This design was run with modified .lib files in place of the original ASAP7 PDK's. Gate delays, capacitances and power were changed (see the excerpt below), so these are not the results of the original ASAP7. The PDK's .lef, .gds and wire RC files are unchanged.

## src/rtl/odpc_dual_lane_acc.sv

```systemverilog
// Dual-lane accumulate-and-compare stage: sums N_TERMS products per lane,
// then reports lane-A sign, lane agreement and a saturating mismatch count.
module odpc_dual_lane_acc #(
  parameter int PROD_W  = 16,
  parameter int ACC_W   = 20,
  parameter int N_TERMS = 9,
  parameter int ERR_W   = 8
) (
  input  logic              clk,
  input  logic              reset,
  input  logic              clr,
  input  logic              in_valid,
  output logic              in_ready,
  input  logic [PROD_W-1:0] prod_a,
  input  logic [PROD_W-1:0] prod_b,
  output logic              out_valid,
  input  logic              out_ready,
  output logic              msb_result,
  output logic              same,
  output logic [ACC_W-1:0]  acc_a_out,
  output logic [ERR_W-1:0]  err_cnt
);

  localparam int CNT_W = $clog2(N_TERMS);
  localparam logic [CNT_W-1:0] LAST = CNT_W'(N_TERMS - 1);
  localparam logic [ERR_W-1:0] ERR_MAX = '1;

  typedef enum logic [1:0] {
    ACC,
    CMP,
    OUT
  } state_t;

  state_t           state;
  state_t           state_nxt;
  logic [ACC_W-1:0] acc_a;
  logic [ACC_W-1:0] acc_b;
  logic [CNT_W-1:0] cnt;
  logic [ACC_W-1:0] ext_a;
  logic [ACC_W-1:0] ext_b;

  assign ext_a = {{(ACC_W-PROD_W){prod_a[PROD_W-1]}}, prod_a};
  assign ext_b = {{(ACC_W-PROD_W){prod_b[PROD_W-1]}}, prod_b};

  // Handshake outputs depend on state only, never on in_valid.
  assign in_ready  = (state == ACC);
  assign out_valid = (state == OUT);

  always_comb begin
    state_nxt = state;
    if (clr) begin
      state_nxt = ACC;
    end else begin
      unique case (state)
        ACC: if (in_valid && cnt == LAST) state_nxt = CMP;
        CMP: state_nxt = OUT;
        OUT: if (out_ready) state_nxt = ACC;
        default: state_nxt = ACC;
      endcase
    end
  end

  always_ff @(posedge clk or posedge reset) begin
    if (reset) begin
      state      <= ACC;
      acc_a      <= '0;
      acc_b      <= '0;
      cnt        <= '0;
      err_cnt    <= '0;
      acc_a_out  <= '0;
      msb_result <= 1'b0;
      same       <= 1'b0;
    end else begin
      state <= state_nxt;
      if (clr) begin
        acc_a <= '0;
        acc_b <= '0;
        cnt   <= '0;
      end else begin
        unique case (state)
          ACC: begin
            if (in_valid) begin
              acc_a <= acc_a + ext_a;
              acc_b <= acc_b + ext_b;
              cnt   <= cnt + 1'b1;
            end
          end
          CMP: begin
            msb_result <= acc_a[ACC_W-1];
            same       <= (acc_a == acc_b);
            acc_a_out  <= acc_a;
            if (acc_a != acc_b && err_cnt != ERR_MAX)
              err_cnt <= err_cnt + 1'b1;
          end
          OUT: begin
            if (out_ready) begin
              acc_a <= '0;
              acc_b <= '0;
              cnt   <= '0;
            end
          end
          default: ;
        endcase
      end
    end
  end

endmodule

```

## config.mk

```make
export PLATFORM = asap7
export DESIGN_NAME = odpc_dual_lane_acc
export DESIGN_NICKNAME = d
export VERILOG_FILES = /design/src/rtl/odpc_dual_lane_acc.sv
export SDC_FILE = /design/constraint.sdc
export NUM_CORES = 1
export LEC_CHECK = 0
export ABC_AREA = 1
export BUFFER_PORTS_ARGS = -buffer_cell BUFx2_ASAP7_75t_R
export CAP_MARGIN = 10
export CORE_ASPECT_RATIO = 0.9
export CORE_UTILIZATION = 52
export CORNER = TC
export CTS_BUF_LIST = BUFx16f_ASAP7_75t_R
export DETAILED_ROUTE_END_ITERATION = 7
export HOLD_SLACK_MARGIN = 15.0
export PLACE_DENSITY = 0.76
export SLEW_MARGIN = 30
export SYNTH_ARGS = -nofsm -noshare
export SYNTH_HDL_FRONTEND = slang
export SYNTH_SLANG_ARGS = --single-unit
export TC_NLDM_LIB_FILES = /design/modified/asap7sc7p5t_AO_RVT_TT_nldm_211120.lib /design/modified/asap7sc7p5t_INVBUF_RVT_TT_nldm_220122.lib /design/modified/asap7sc7p5t_OA_RVT_TT_nldm_211120.lib /design/modified/asap7sc7p5t_SIMPLE_RVT_TT_nldm_211120.lib /design/modified/asap7sc7p5t_SEQ_RVT_TT_nldm_220123.lib
```

## constraint.sdc

```tcl
# times in ps, capacitances in fF
create_clock -name clk -period 347 [get_ports clk]
set_input_delay 34.7 -clock clk [delete_from_list [all_inputs] [get_ports clk]]
set_output_delay 34.7 -clock clk [all_outputs]
set_load 0.5 [all_outputs]
```

## asap7_excerpts/config.mk

```make
# Some lines of asap7/config.mk
# A value set with ?= is a default, which the design's own settings replace.
export DONT_USE_CELLS          = *x1p*_ASAP7* *xp*_ASAP7*
export DONT_USE_CELLS          += SDF* ICG*
export PLACE_DENSITY ?= 0.60
export MIN_ROUTING_LAYER       ?= M2
export MIN_CLK_ROUTING_LAYER   ?= M4
export MAX_ROUTING_LAYER       ?= M7
```

## asap7_excerpts/tech.lef

```lef
# Some lines of asap7/lef/asap7_tech_1x_201209.lef
LAYER M1
  TYPE ROUTING ;
  DIRECTION VERTICAL ;
  PITCH 0.036 ;
  WIDTH 0.018 ;
END M1
LAYER M2
  TYPE ROUTING ;
  DIRECTION HORIZONTAL ;
  WIDTH 0.018 ;
  PITCH 0.045 0.036 ;
END M2
LAYER M3
  TYPE ROUTING ;
  DIRECTION VERTICAL ;
  PITCH 0.036 ;
  WIDTH 0.018 ;
END M3
LAYER M4
  TYPE ROUTING ;
  DIRECTION HORIZONTAL ;
  PITCH 0.048 ;
  WIDTH 0.024 ;
END M4
LAYER M5
  TYPE ROUTING ;
  DIRECTION VERTICAL ;
  PITCH 0.048 ;
  WIDTH 0.024 ;
END M5
LAYER M6
  TYPE ROUTING ;
  DIRECTION HORIZONTAL ;
  PITCH 0.064 ;
  WIDTH 0.032 ;
END M6
LAYER M7
  TYPE ROUTING ;
  DIRECTION VERTICAL ;
  PITCH 0.064 ;
  WIDTH 0.032 ;
  TYPE ROUTING ;
  DIRECTION VERTICAL ;
END M7
# Some lines of asap7/lef/asap7sc7p5t_28_R_1x_220121a.lef
SITE asap7sc7p5t
  CLASS CORE ;
  SIZE 0.054 BY 0.270 ;
END asap7sc7p5t
```

## asap7_excerpts/setRC.tcl

```tcl
# Some lines of asap7/setRC.tcl
# kohm/um and fF/um, for estimates until the routed wires are extracted.
set_layer_rc -layer M2 -resistance 4.62311E-02 -capacitance 1.84542E-01
set_layer_rc -layer M3 -resistance 3.63251E-02 -capacitance 1.53955E-01
set_layer_rc -layer M4 -resistance 2.03083E-02 -capacitance 1.89434E-01
set_layer_rc -layer M5 -resistance 1.93005E-02 -capacitance 1.71593E-01
set_layer_rc -layer M6 -resistance 1.18619E-02 -capacitance 1.76146E-01
set_layer_rc -layer M7 -resistance 1.25311E-02 -capacitance 1.47030E-01
set_wire_rc -signal -resistance 3.23151E-02 -capacitance 1.73323E-01
set_wire_rc -clock -resistance 5.13971E-02 -capacitance 1.44549E-01
```

## asap7_excerpts/modified/cells.lib

```liberty
/* modified .lib: these are not the original PDK's values */
/* Excerpt of the modified library that the flow read. It holds, for a selection of cell families,
   the type with the most total area after synthesis. It also covers part of the worst setup path
   after layout. Some of that path's arcs have their delay table, with only the index points near
   the path's slews and loads. Where several tables fit an arc's edges, the slowest sets its delay;
   tables that set no delay on this path are left out. The other tables are samples, cut to their
   first index points. All files have the units and conditions of the first. Everything else is left
   out. */
/* /design/modified/asap7sc7p5t_AO_RVT_TT_nldm_211120.lib (modified) */
library (asap7sc7p5t_AO_RVT_TT_nldm_211120) {
  delay_model : table_lookup;
  capacitive_load_unit (1,ff);
  leakage_power_unit : "1pW";
  time_unit : "1ps";
  voltage_unit : "1V";
  input_threshold_pct_fall : 50;
  input_threshold_pct_rise : 50;
  nom_voltage : 0.7;
  output_threshold_pct_fall : 50;
  output_threshold_pct_rise : 50;
  slew_lower_threshold_pct_fall : 10;
  slew_lower_threshold_pct_rise : 10;
  slew_upper_threshold_pct_fall : 90;
  slew_upper_threshold_pct_rise : 90;
  lu_table_template (delay_template_7x7_x1) {
    variable_1 : input_net_transition;
    variable_2 : total_output_net_capacitance;
  }
  cell (AO21x1_ASAP7_75t_R) {
    area : 0.08748;
    leakage_power () {
      value : 111.626;
    }
    pin (Y) {
      direction : output;
      function : "(A1 * A2) + (B)";
    }
    pin (A1) {
      direction : input;
      capacitance : 0.656109;
    }
    pin (A2) {
      direction : input;
      capacitance : 0.672624;
    }
    pin (B) {
      direction : input;
      capacitance : 0.67347;
    }
  }
  cell (AOI21x1_ASAP7_75t_R) {
    area : 0.11664;
    pin (Y) {
      direction : output;
      function : "(!A1 * !B) + (!A2 * !B)";
      timing () {
        related_pin : "A2";
        timing_sense : negative_unate;
        timing_type : combinational;
        cell_rise (delay_template_7x7_x1) {
          index_1 ("20, 40");
          index_2 ("2.88, 5.76");
          values ( \
            "25.5553, 38.0741", \
            "31.1795, 44.0393" \
          );
        }
      }
    }
    pin (A1) {
      direction : input;
      capacitance : 1.31277;
    }
    pin (A2) {
      direction : input;
      capacitance : 1.13668;
    }
    pin (B) {
      direction : input;
      capacitance : 1.33856;
    }
  }
}
/* /design/modified/asap7sc7p5t_INVBUF_RVT_TT_nldm_220122.lib (modified) */
library (asap7sc7p5t_INVBUF_RVT_TT_nldm_211120) {
  lu_table_template (delay_template_7x7_x1) {
    variable_1 : input_net_transition;
    variable_2 : total_output_net_capacitance;
  }
  cell (BUFx2_ASAP7_75t_R) {
    area : 0.0729;
    leakage_power () {
      value : 85.9484;
    }
    pin (Y) {
      direction : output;
      function : "A";
      timing () {
        related_pin : "A";
        timing_sense : positive_unate;
        timing_type : combinational;
        cell_rise (delay_template_7x7_x1) {
          index_1 ("5, 10, 20");
          index_2 ("1.44, 2.88, 5.76");
          values ( \
            "11.3118, 13.5265, 17.5174", \
            "12.4992, 14.6674, 18.7314", \
            "14.6571, 16.8399, 20.8132" \
          );
        }
      }
    }
    pin (A) {
      direction : input;
      capacitance : 0.625106;
    }
  }
  cell (INVx1_ASAP7_75t_R) {
    area : 0.04374;
    leakage_power () {
      value : 39.3923;
    }
    pin (Y) {
      direction : output;
      function : "!A";
      timing () {
        related_pin : "A";
        timing_sense : negative_unate;
        timing_type : combinational;
        cell_rise (delay_template_7x7_x1) {
          index_1 ("5, 10, 20");
          index_2 ("0.72, 1.44, 2.88");
          values ( \
            "5.24943, 7.47935, 11.8374", \
            "6.61151, 8.82808, 13.1578", \
            "8.81083, 11.6041, 16.0851" \
          );
        }
      }
    }
    pin (A) {
      direction : input;
      capacitance : 0.762511;
    }
  }
}
/* /design/modified/asap7sc7p5t_OA_RVT_TT_nldm_211120.lib (modified) */
library (asap7sc7p5t_OA_RVT_TT_nldm_211120) {
  lu_table_template (delay_template_7x7_x1) {
    variable_1 : input_net_transition;
    variable_2 : total_output_net_capacitance;
  }
  power_lut_template (power_template_7x7_x1) {
    variable_1 : input_transition_time;
    variable_2 : total_output_net_capacitance;
  }
  cell (OAI21x1_ASAP7_75t_R) {
    area : 0.11664;
    leakage_power () {
      value : 86.8527;
    }
    pin (Y) {
      direction : output;
      function : "(!A1 * !A2) + (!B)";
      timing () {
        related_pin : "A1";
        timing_sense : negative_unate;
        timing_type : combinational;
        cell_rise (delay_template_7x7_x1) {
          index_1 ("5, 10, 20");
          index_2 ("0.72, 1.44, 2.88");
          values ( \
            "13.0178, 16.6086, 23.7349", \
            "14.9292, 18.556, 25.7273", \
            "18.894, 22.709, 29.9052" \
          );
        }
      }
      internal_power () {
        related_pin : "B";
        when : "(!A1 * A2)";
        rise_power (power_template_7x7_x1) {
          index_1 ("5, 10");
          index_2 ("0.72, 1.44, 2.88");
          values ( \
            "0.42502, 0.429585, 0.43692", \
            "0.41264, 0.420908, 0.423912" \
          );
        }
      }
    }
    pin (A1) {
      direction : input;
      capacitance : 1.1124;
    }
    pin (A2) {
      direction : input;
      capacitance : 0.952497;
    }
    pin (B) {
      direction : input;
      capacitance : 1.25069;
    }
  }
}
/* /design/modified/asap7sc7p5t_SIMPLE_RVT_TT_nldm_211120.lib (modified) */
library (asap7sc7p5t_SIMPLE_RVT_TT_nldm_211120) {
  lu_table_template (delay_template_7x7_x1) {
    variable_1 : input_net_transition;
    variable_2 : total_output_net_capacitance;
  }
  power_lut_template (power_template_7x7_x1) {
    variable_1 : input_transition_time;
    variable_2 : total_output_net_capacitance;
  }
  cell (AND2x2_ASAP7_75t_R) {
    area : 0.08748;
    leakage_power () {
      value : 71.8973;
    }
    pin (Y) {
      direction : output;
      function : "(A * B)";
      timing () {
        related_pin : "B";
        timing_sense : positive_unate;
        timing_type : combinational;
        cell_fall (delay_template_7x7_x1) {
          index_1 ("10, 20, 40");
          index_2 ("1.44, 2.88");
          values ( \
            "20.9049, 24.0476", \
            "24.6162, 27.7385", \
            "31.1409, 34.3716" \
          );
        }
      }
    }
    pin (A) {
      direction : input;
      capacitance : 0.478493;
    }
    pin (B) {
      direction : input;
      capacitance : 0.521059;
    }
  }
  cell (MAJx2_ASAP7_75t_R) {
    area : 0.13122;
    leakage_power () {
      value : 139.615;
    }
    pin (Y) {
      direction : output;
      function : "(A * B) + (A * C) + (B * C)";
      timing () {
        related_pin : "A";
        timing_sense : positive_unate;
        timing_type : combinational;
        cell_rise (delay_template_7x7_x1) {
          index_1 ("5, 10, 20");
          index_2 ("1.44, 2.88");
          values ( \
            "16.791, 19.7705", \
            "17.934, 20.9076", \
            "20.4403, 23.4023" \
          );
        }
      }
    }
    pin (A) {
      direction : input;
      capacitance : 0.794832;
    }
    pin (B) {
      direction : input;
      capacitance : 1.49985;
    }
    pin (C) {
      direction : input;
      capacitance : 1.27548;
    }
  }
  cell (NAND2x1_ASAP7_75t_R) {
    area : 0.08748;
    leakage_power () {
      value : 43.793;
    }
    pin (Y) {
      direction : output;
      function : "(!A) + (!B)";
      timing () {
        related_pin : "A";
        timing_sense : negative_unate;
        timing_type : combinational;
        cell_rise (delay_template_7x7_x1) {
          index_1 ("5, 10, 20");
          index_2 ("0.72, 1.44");
          values ( \
            "11.8299, 15.2091", \
            "13.7854, 17.2756", \
            "17.9558, 21.3801" \
          );
        }
      }
    }
    pin (A) {
      direction : input;
      capacitance : 1.32685;
    }
    pin (B) {
      direction : input;
      capacitance : 1.32704;
    }
  }
  cell (NOR2x1_ASAP7_75t_R) {
    area : 0.08748;
    leakage_power () {
      value : 47.5964;
    }
    pin (Y) {
      direction : output;
      function : "(!A * !B)";
      timing () {
        related_pin : "B";
        timing_sense : negative_unate;
        timing_type : combinational;
        cell_fall (delay_template_7x7_x1) {
          index_1 ("10, 20, 40");
          index_2 ("2.88, 5.76");
          values ( \
            "19.5693, 30.6767", \
            "23.6417, 34.8658", \
            "31.1831, 43.3086" \
          );
        }
      }
    }
    pin (A) {
      direction : input;
      capacitance : 1.02139;
    }
    pin (B) {
      direction : input;
      capacitance : 1.03752;
    }
  }
  cell (OR2x2_ASAP7_75t_R) {
    area : 0.08748;
    leakage_power () {
      value : 103.628;
    }
    pin (Y) {
      direction : output;
      function : "(A) + (B)";
      timing () {
        related_pin : "A";
        timing_sense : positive_unate;
        timing_type : combinational;
        cell_rise (delay_template_7x7_x1) {
          index_1 ("5, 10, 20");
          index_2 ("1.44, 2.88, 5.76");
          values ( \
            "21.1198, 24.9709, 31.8599", \
            "23.1336, 27.0028, 33.895", \
            "26.9774, 30.7967, 37.6861" \
          );
        }
      }
    }
    pin (A) {
      direction : input;
      capacitance : 0.450978;
    }
    pin (B) {
      direction : input;
      capacitance : 0.46348;
    }
  }
  cell (TIEHIx1_ASAP7_75t_R) {
    area : 0.04374;
    leakage_power () {
      value : 0.850528;
    }
    pin (H) {
      direction : output;
      function : "1";
    }
  }
  cell (XNOR2x2_ASAP7_75t_R) {
    area : 0.16038;
    leakage_power () {
      value : 208.153;
    }
    pin (Y) {
      direction : output;
      function : "(A * B) + (!A * !B)";
      internal_power () {
        related_pin : "B";
        when : "!A";
        rise_power (power_template_7x7_x1) {
          index_1 ("5, 10, 20");
          index_2 ("1.44, 2.88, 5.76");
          values ( \
            "0.617011, 0.626887, 0.636591", \
            "0.612022, 0.621489, 0.630838", \
            "0.604677, 0.614143, 0.624024" \
          );
        }
      }
    }
    pin (A) {
      direction : input;
      capacitance : 1.26445;
    }
    pin (B) {
      direction : input;
      capacitance : 1.22245;
    }
  }
  cell (XOR2x2_ASAP7_75t_R) {
    area : 0.16038;
    pin (Y) {
      direction : output;
      function : "(A * !B) + (!A * B)";
      timing () {
        related_pin : "A";
        timing_sense : negative_unate;
        timing_type : combinational;
        when : "B";
        cell_rise (delay_template_7x7_x1) {
          index_1 ("40, 80, 160");
          index_2 ("1.44, 2.88, 5.76");
          values ( \
            "40.1237, 43.7355, 49.9249", \
            "47.231, 50.8239, 57.0021", \
            "57.4577, 61.0652, 67.2584" \
          );
        }
      }
    }
    pin (A) {
      direction : input;
      capacitance : 1.19709;
    }
    pin (B) {
      direction : input;
      capacitance : 1.26364;
    }
  }
}
/* /design/modified/asap7sc7p5t_SEQ_RVT_TT_nldm_220123.lib (modified) */
library (asap7sc7p5t_SEQ_RVT_TT_nldm_220123) {
  lu_table_template (delay_template_7x7) {
    variable_1 : input_net_transition;
    variable_2 : total_output_net_capacitance;
  }
  power_lut_template (passive_power_template_7x1) {
    variable_1 : input_transition_time;
  }
  cell (DFFASRHQNx1_ASAP7_75t_R) {
    area : 0.37908;
    leakage_power () {
      value : 155.82;
    }
    pin (QN) {
      direction : output;
      function : "IQN";
      timing () {
        related_pin : "CLK";
        timing_sense : non_unate;
        timing_type : rising_edge;
        cell_fall (delay_template_7x7) {
          index_1 ("5, 10, 20");
          index_2 ("1.44, 2.88, 5.76");
          values ( \
            "61.0397, 70.5769, 84.6776", \
            "62.8508, 72.3927, 86.4932", \
            "66.3777, 75.9215, 90.0246" \
          );
        }
      }
    }
    pin (CLK) {
      direction : input;
      capacitance : 0.513818;
      internal_power () {
        when : "(!D * !RESETN * !SETN * !QN)";
        rise_power (passive_power_template_7x1) {
          index_1 ("5, 10, 20");
          values ( \
            "0.261674, 0.258826, 0.254043" \
          );
        }
      }
    }
    pin (D) {
      direction : input;
      capacitance : 0.623464;
    }
    pin (RESETN) {
      direction : input;
      capacitance : 0.821167;
    }
    pin (SETN) {
      direction : input;
      capacitance : 1.19819;
    }
    ff (IQN,IQNN) {
      clear : "!SETN";
      clocked_on : "CLK";
      next_state : "!D";
      preset : "!RESETN";
    }
  }
}
```

The following results are with the modified .lib, not the original.
# Cells and area after synthesis, for the excerpt's cell types
[synth_cell_usage] cell="DFFASRHQNx1" count=75 area_um2=28.431
[synth_cell_usage] cell="XNOR2x2" count=45 area_um2=7.217
[synth_cell_usage] cell="XOR2x2" count=45 area_um2=7.217
[synth_cell_usage] cell="OAI21x1" count=60 area_um2=6.998
[synth_cell_usage] cell="NOR2x1" count=71 area_um2=6.211
[synth_cell_usage] cell="INVx1" count=116 area_um2=5.074
[synth_cell_usage] cell="AND2x2" count=53 area_um2=4.636
[synth_cell_usage] cell="NAND2x1" count=50 area_um2=4.374
[synth_cell_usage] cell="AO21x1" count=48 area_um2=4.199
[synth_cell_usage] cell="AOI21x1" count=33 area_um2=3.849
[synth_cell_usage] cell="MAJx2" count=15 area_um2=1.968
[synth_cell_usage] cell="BUFx2" count=15 area_um2=1.094
[synth_cell_usage] cell="OR2x2" count=5 area_um2=0.437
[synth_cell_usage] cell="TIEHIx1" count=1 area_um2=0.044
[synth_cell_usage] cell="types not in the excerpt (22)" count=78 area_um2=8.879
[synth_cell_usage] cell="all cells" count=710 area_um2=90.629

# Cell delays on the worst setup path of the routed design
# With extracted wires. A load is pins plus wire; the timer also models wire resistance, so a delay can differ from the table's value at that load.
[layout_launch] path_type="reg-to-reg" launch_clk_at_ps=35.4
[layout_path_arcs] cell="DFFASRHQNx1" arc="CLK -> QN" edges="rise -> fall" wire_delay_in_ps=0.0 input_slew_ps=9.7 output_load_fF=4.84 arc_delay_ps=81.6 t_out_ps=117.0
[layout_path_arcs] cell="XOR2x2" arc="A -> Y" edges="fall -> rise" wire_delay_in_ps=0.4 input_slew_ps=56.3 output_load_fF=4.12 arc_delay_ps=49.1 t_out_ps=166.6
[layout_path_arcs] cell="NOR2x1" arc="B -> Y" edges="rise -> fall" wire_delay_in_ps=0.2 input_slew_ps=24.0 output_load_fF=3.39 arc_delay_ps=27.0 t_out_ps=193.8
[layout_path_arcs] cell="AOI21x1" arc="A1 -> Y" edges="fall -> rise" wire_delay_in_ps=0.3 input_slew_ps=36.3 output_load_fF=1.30 arc_delay_ps=21.0 t_out_ps=215.0
[layout_path_arcs] cell="OAI21x1" arc="B -> Y" edges="rise -> fall" wire_delay_in_ps=0.1 input_slew_ps=23.8 output_load_fF=2.81 arc_delay_ps=25.4 t_out_ps=240.5
[layout_path_arcs] cell="AOI21x1" arc="A2 -> Y" edges="fall -> rise" wire_delay_in_ps=0.3 input_slew_ps=32.8 output_load_fF=3.50 arc_delay_ps=31.8 t_out_ps=272.6
[layout_path_arcs] cell="OAI21x1" arc="A2 -> Y" edges="rise -> fall" wire_delay_in_ps=0.3 input_slew_ps=44.4 output_load_fF=1.70 arc_delay_ps=23.1 t_out_ps=296.0
[layout_path_arcs] cell="AND2x2" arc="B -> Y" edges="fall -> fall" wire_delay_in_ps=0.2 input_slew_ps=26.3 output_load_fF=1.14 arc_delay_ps=26.0 t_out_ps=322.2
[layout_path_arcs] cell="OAI21x1" arc="A1 -> Y" edges="fall -> rise" wire_delay_in_ps=0.1 input_slew_ps=9.2 output_load_fF=1.01 arc_delay_ps=16.1 t_out_ps=338.3
[layout_capture] t_arrival_ps=338.5 t_required_ps=352.9 setup_slack_ps=14.4

The following results are with the modified .lib, not the original.
==> results.sh <==
export IMPL_status="finished clean"
export IMPL_power_mw=1.10
export IMPL_powerDensity_nw_per_um2=10400
export IMPL_worstSetupStartpointType="flip-flop"
export IMPL_final_setup_tns_ps=0
export IMPL_critPathCaptureType="flip-flop"
export IMPL_final_util=0.614
export IMPL_insertion_delay_ps=36
export IMPL_rows=46
export IMPL_layout_common_cells="INVx1, DFFASRHQNx1, TIEHIx1"
export IMPL_grt_max_degree=76
export IMPL_hold_violations=0
export IMPL_ys_flop_type="DFFASRHQNx1"
export IMPL_max_freq_mhz=3010
export IMPL_slew_headroom=0.629
export IMPL_setup_violations_final=0
export IMPL_synth_seq_cells=75
export IMPL_synthCells=710
export IMPL_dieHeight_um=14.5
export IMPL_cp_max_fo=4
export IMPL_drtPass1Iterations=3
export IMPL_leakage_nw=56.1
export IMPL_port_buffer_count=68
export IMPL_gp_congestion=0.550
export IMPL_min_period_ps=333
export IMPL_clk_pin_slew_ps=10
export IMPL_die_w_um=15.9
export IMPL_max_cap_viol_count=0
export IMPL_ys_seq_area_frac=0.314
export IMPL_ant_nets=0
export IMPL_overflow=0
export IMPL_drtIter0Drc=104
export IMPL_cts_setup_buffers=0
export IMPL_synthArstFlopShare=1.00
export IMPL_rsz0062_at_grt="false"
export IMPL_clockRootBuffer="BUFx16f"
export IMPL_placed_area_um2=102
export IMPL_synth_top_area_share=0.314
export IMPL_wl_per_cell_um=1.73
export IMPL_ir_drop_mv=3.87
export IMPL_worstPathRequired_ps=353
export IMPL_dpl_hpwl_mm=1.34
export IMPL_vias=6219
export IMPL_hp_class="in2async"
export IMPL_cts_tree="built"
export IMPL_m3_usage=0.174
export IMPL_crit_arrival_ps=338
export IMPL_yosys_warnings=1
export IMPL_grt_pass1_vias=5751
export IMPL_initial_core_util=0.526
export IMPL_cts_made_buffers=9
export IMPL_path_class="reg2reg"
export IMPL_slew_violations=0
export IMPL_dieArea_um2=231
export IMPL_synth_area_leaders="DFFASRHQNx1, XNOR2x2, XOR2x2, OAI21x1, NOR2x1"
export IMPL_dp_cells=953
export IMPL_ctsResizeCount=0
export IMPL_drc=0
export IMPL_syn_to_final_growth_pct=16.8
export IMPL_finalNonFillerCells=969
export IMPL_final_common_cell="INVx1"
export IMPL_post_route_period_util=0.959
export IMPL_htree_levels=3
export IMPL_core_area_um2=172
export IMPL_cts_hold_buffers_added=0
export IMPL_grtUsagem2=0.233
export IMPL_num_antenna_cells=0
export IMPL_fin_area_um2=106
export IMPL_clock_sinks=75
export IMPL_grt_m4_usage=0.0220
export IMPL_layout_drive_gt1_share=0.347
export IMPL_avgSynthCellArea_um2=0.128
export IMPL_cts_buffer_depth=2
export IMPL_grtUsageTotal=0.0925
export IMPL_wirelength_mm=1.68
export IMPL_nNetsFinal=909
export IMPL_viasPerCell=6.42
export IMPL_synth_cell_types=36
export IMPL_pin_count=69
export IMPL_skew_ps=7.31
export IMPL_grt_busiest_layer="M2"
export IMPL_yosys_area_top_type="DFFASRHQNx1"
export IMPL_worst_pin_slew_ps=119
export IMPL_grt_first_pass_wirelength_mm=2.74
export IMPL_synth_area_um2=90.6
critical path: stages (launching register included):
cell and delay [ps]:
DFFASRHQNx1 82, XOR2x2 49, NOR2x1 27, AOI21x1 21, OAI21x1 25, AOI21x1 32
OAI21x1 23, AND2x2 26, OAI21x1 16
flip-flops by register name (all words and copies together) (netlist names):
name / cells
same: 1
state: 2
acc_a: 20
acc_a_out: 19
acc_b: 20
cnt: 4
err_cnt: 8
msb_result: 1
power by group:
part	total, mW	switching [mW]	internal, mW
sequential	0.252	0.0322	0.220
clock	0.339	0.131	0.207
combinational	0.512	0.246	0.265
metal layers:
metal  routed length (um)  share of wire  vias up
M5                     48          0.029        0
M4                    173           0.10       50
M3                    770           0.46      314
M1                      -              -     2487
M7                      0              0        -
M6                      0              0        0
M2                    683           0.41     3368
path summary, 6_finish.rpt:
| check | start | end | slack, ps | cells past startpoint |
|---|---|---|---|---|
| max reg2reg | acc_a[6] | acc_a[15] | 14 | 8 |
| max | acc_a[6] | acc_a[15] | 14 | 8 |
| min | reset | err_cnt[5] | 10 | 3 |
| min reg2reg | err_cnt[7] | err_cnt[7] | 71 | 1 |
| max in group asynchronous | reset | acc_b[14] | 288 | 3 |
| min in group clk | prod_a[0] | acc_a[0] | 40 | 3 |
per-stage QoR:
stage	setup slack [ps]	hold WS (ps)
after floorplan	8.40	59.1
after global placement	18.4	54.6
after detailed placement	11.1	55.9
after CTS	16.3	20.0
after global routing	1.31	16.6
final	14.4	9.97
final cells by class:
class | count | area [um^2]
fillers | 987 | 66.5
multi-input cells | 492 | 55.1
flip-flops and latches | 75 | 28.4
repair buffers | 95 | 7.38
inverters | 124 | 5.63
tie cells | 75 | 3.28
clock buffers | 9 | 2.89
well taps | 92 | 2.68
clock inverters | 7 | 0.510
cells in the mapped netlist (2+ instances only):
cell type	count
AND2x2	53
AND3x1	13
AND4x1	6
AO21x1	48
AO21x2	2
AO22x1	12
AO22x2	2
AO32x1	2
AOI21x1	33
BUFx2	15
BUFx6f	2
DFFASRHQNx1	75
INVx1	116
INVx2	3
INVx3	5
MAJx2	15
NAND2x1	50
NOR2x1	71
NOR2x2	3
OA21x2	12
OAI21x1	60
OAI22x1	6
OR2x2	5
XNOR2x2	45
XOR2x2	45
cells by family after synthesis:
kind of cell	Yosys count	synth area share
buffers and inverters	142	0.0782
other	1	0.000483
adders and majority gates	15	0.0217
DFF	75	0.314
AOI/OAI and AO/OA	178	0.217
xor gates and xnor gates	92	0.163
and+or+nand+nor	207	0.206
Note: power is estimated with default switching activity, not from simulation.
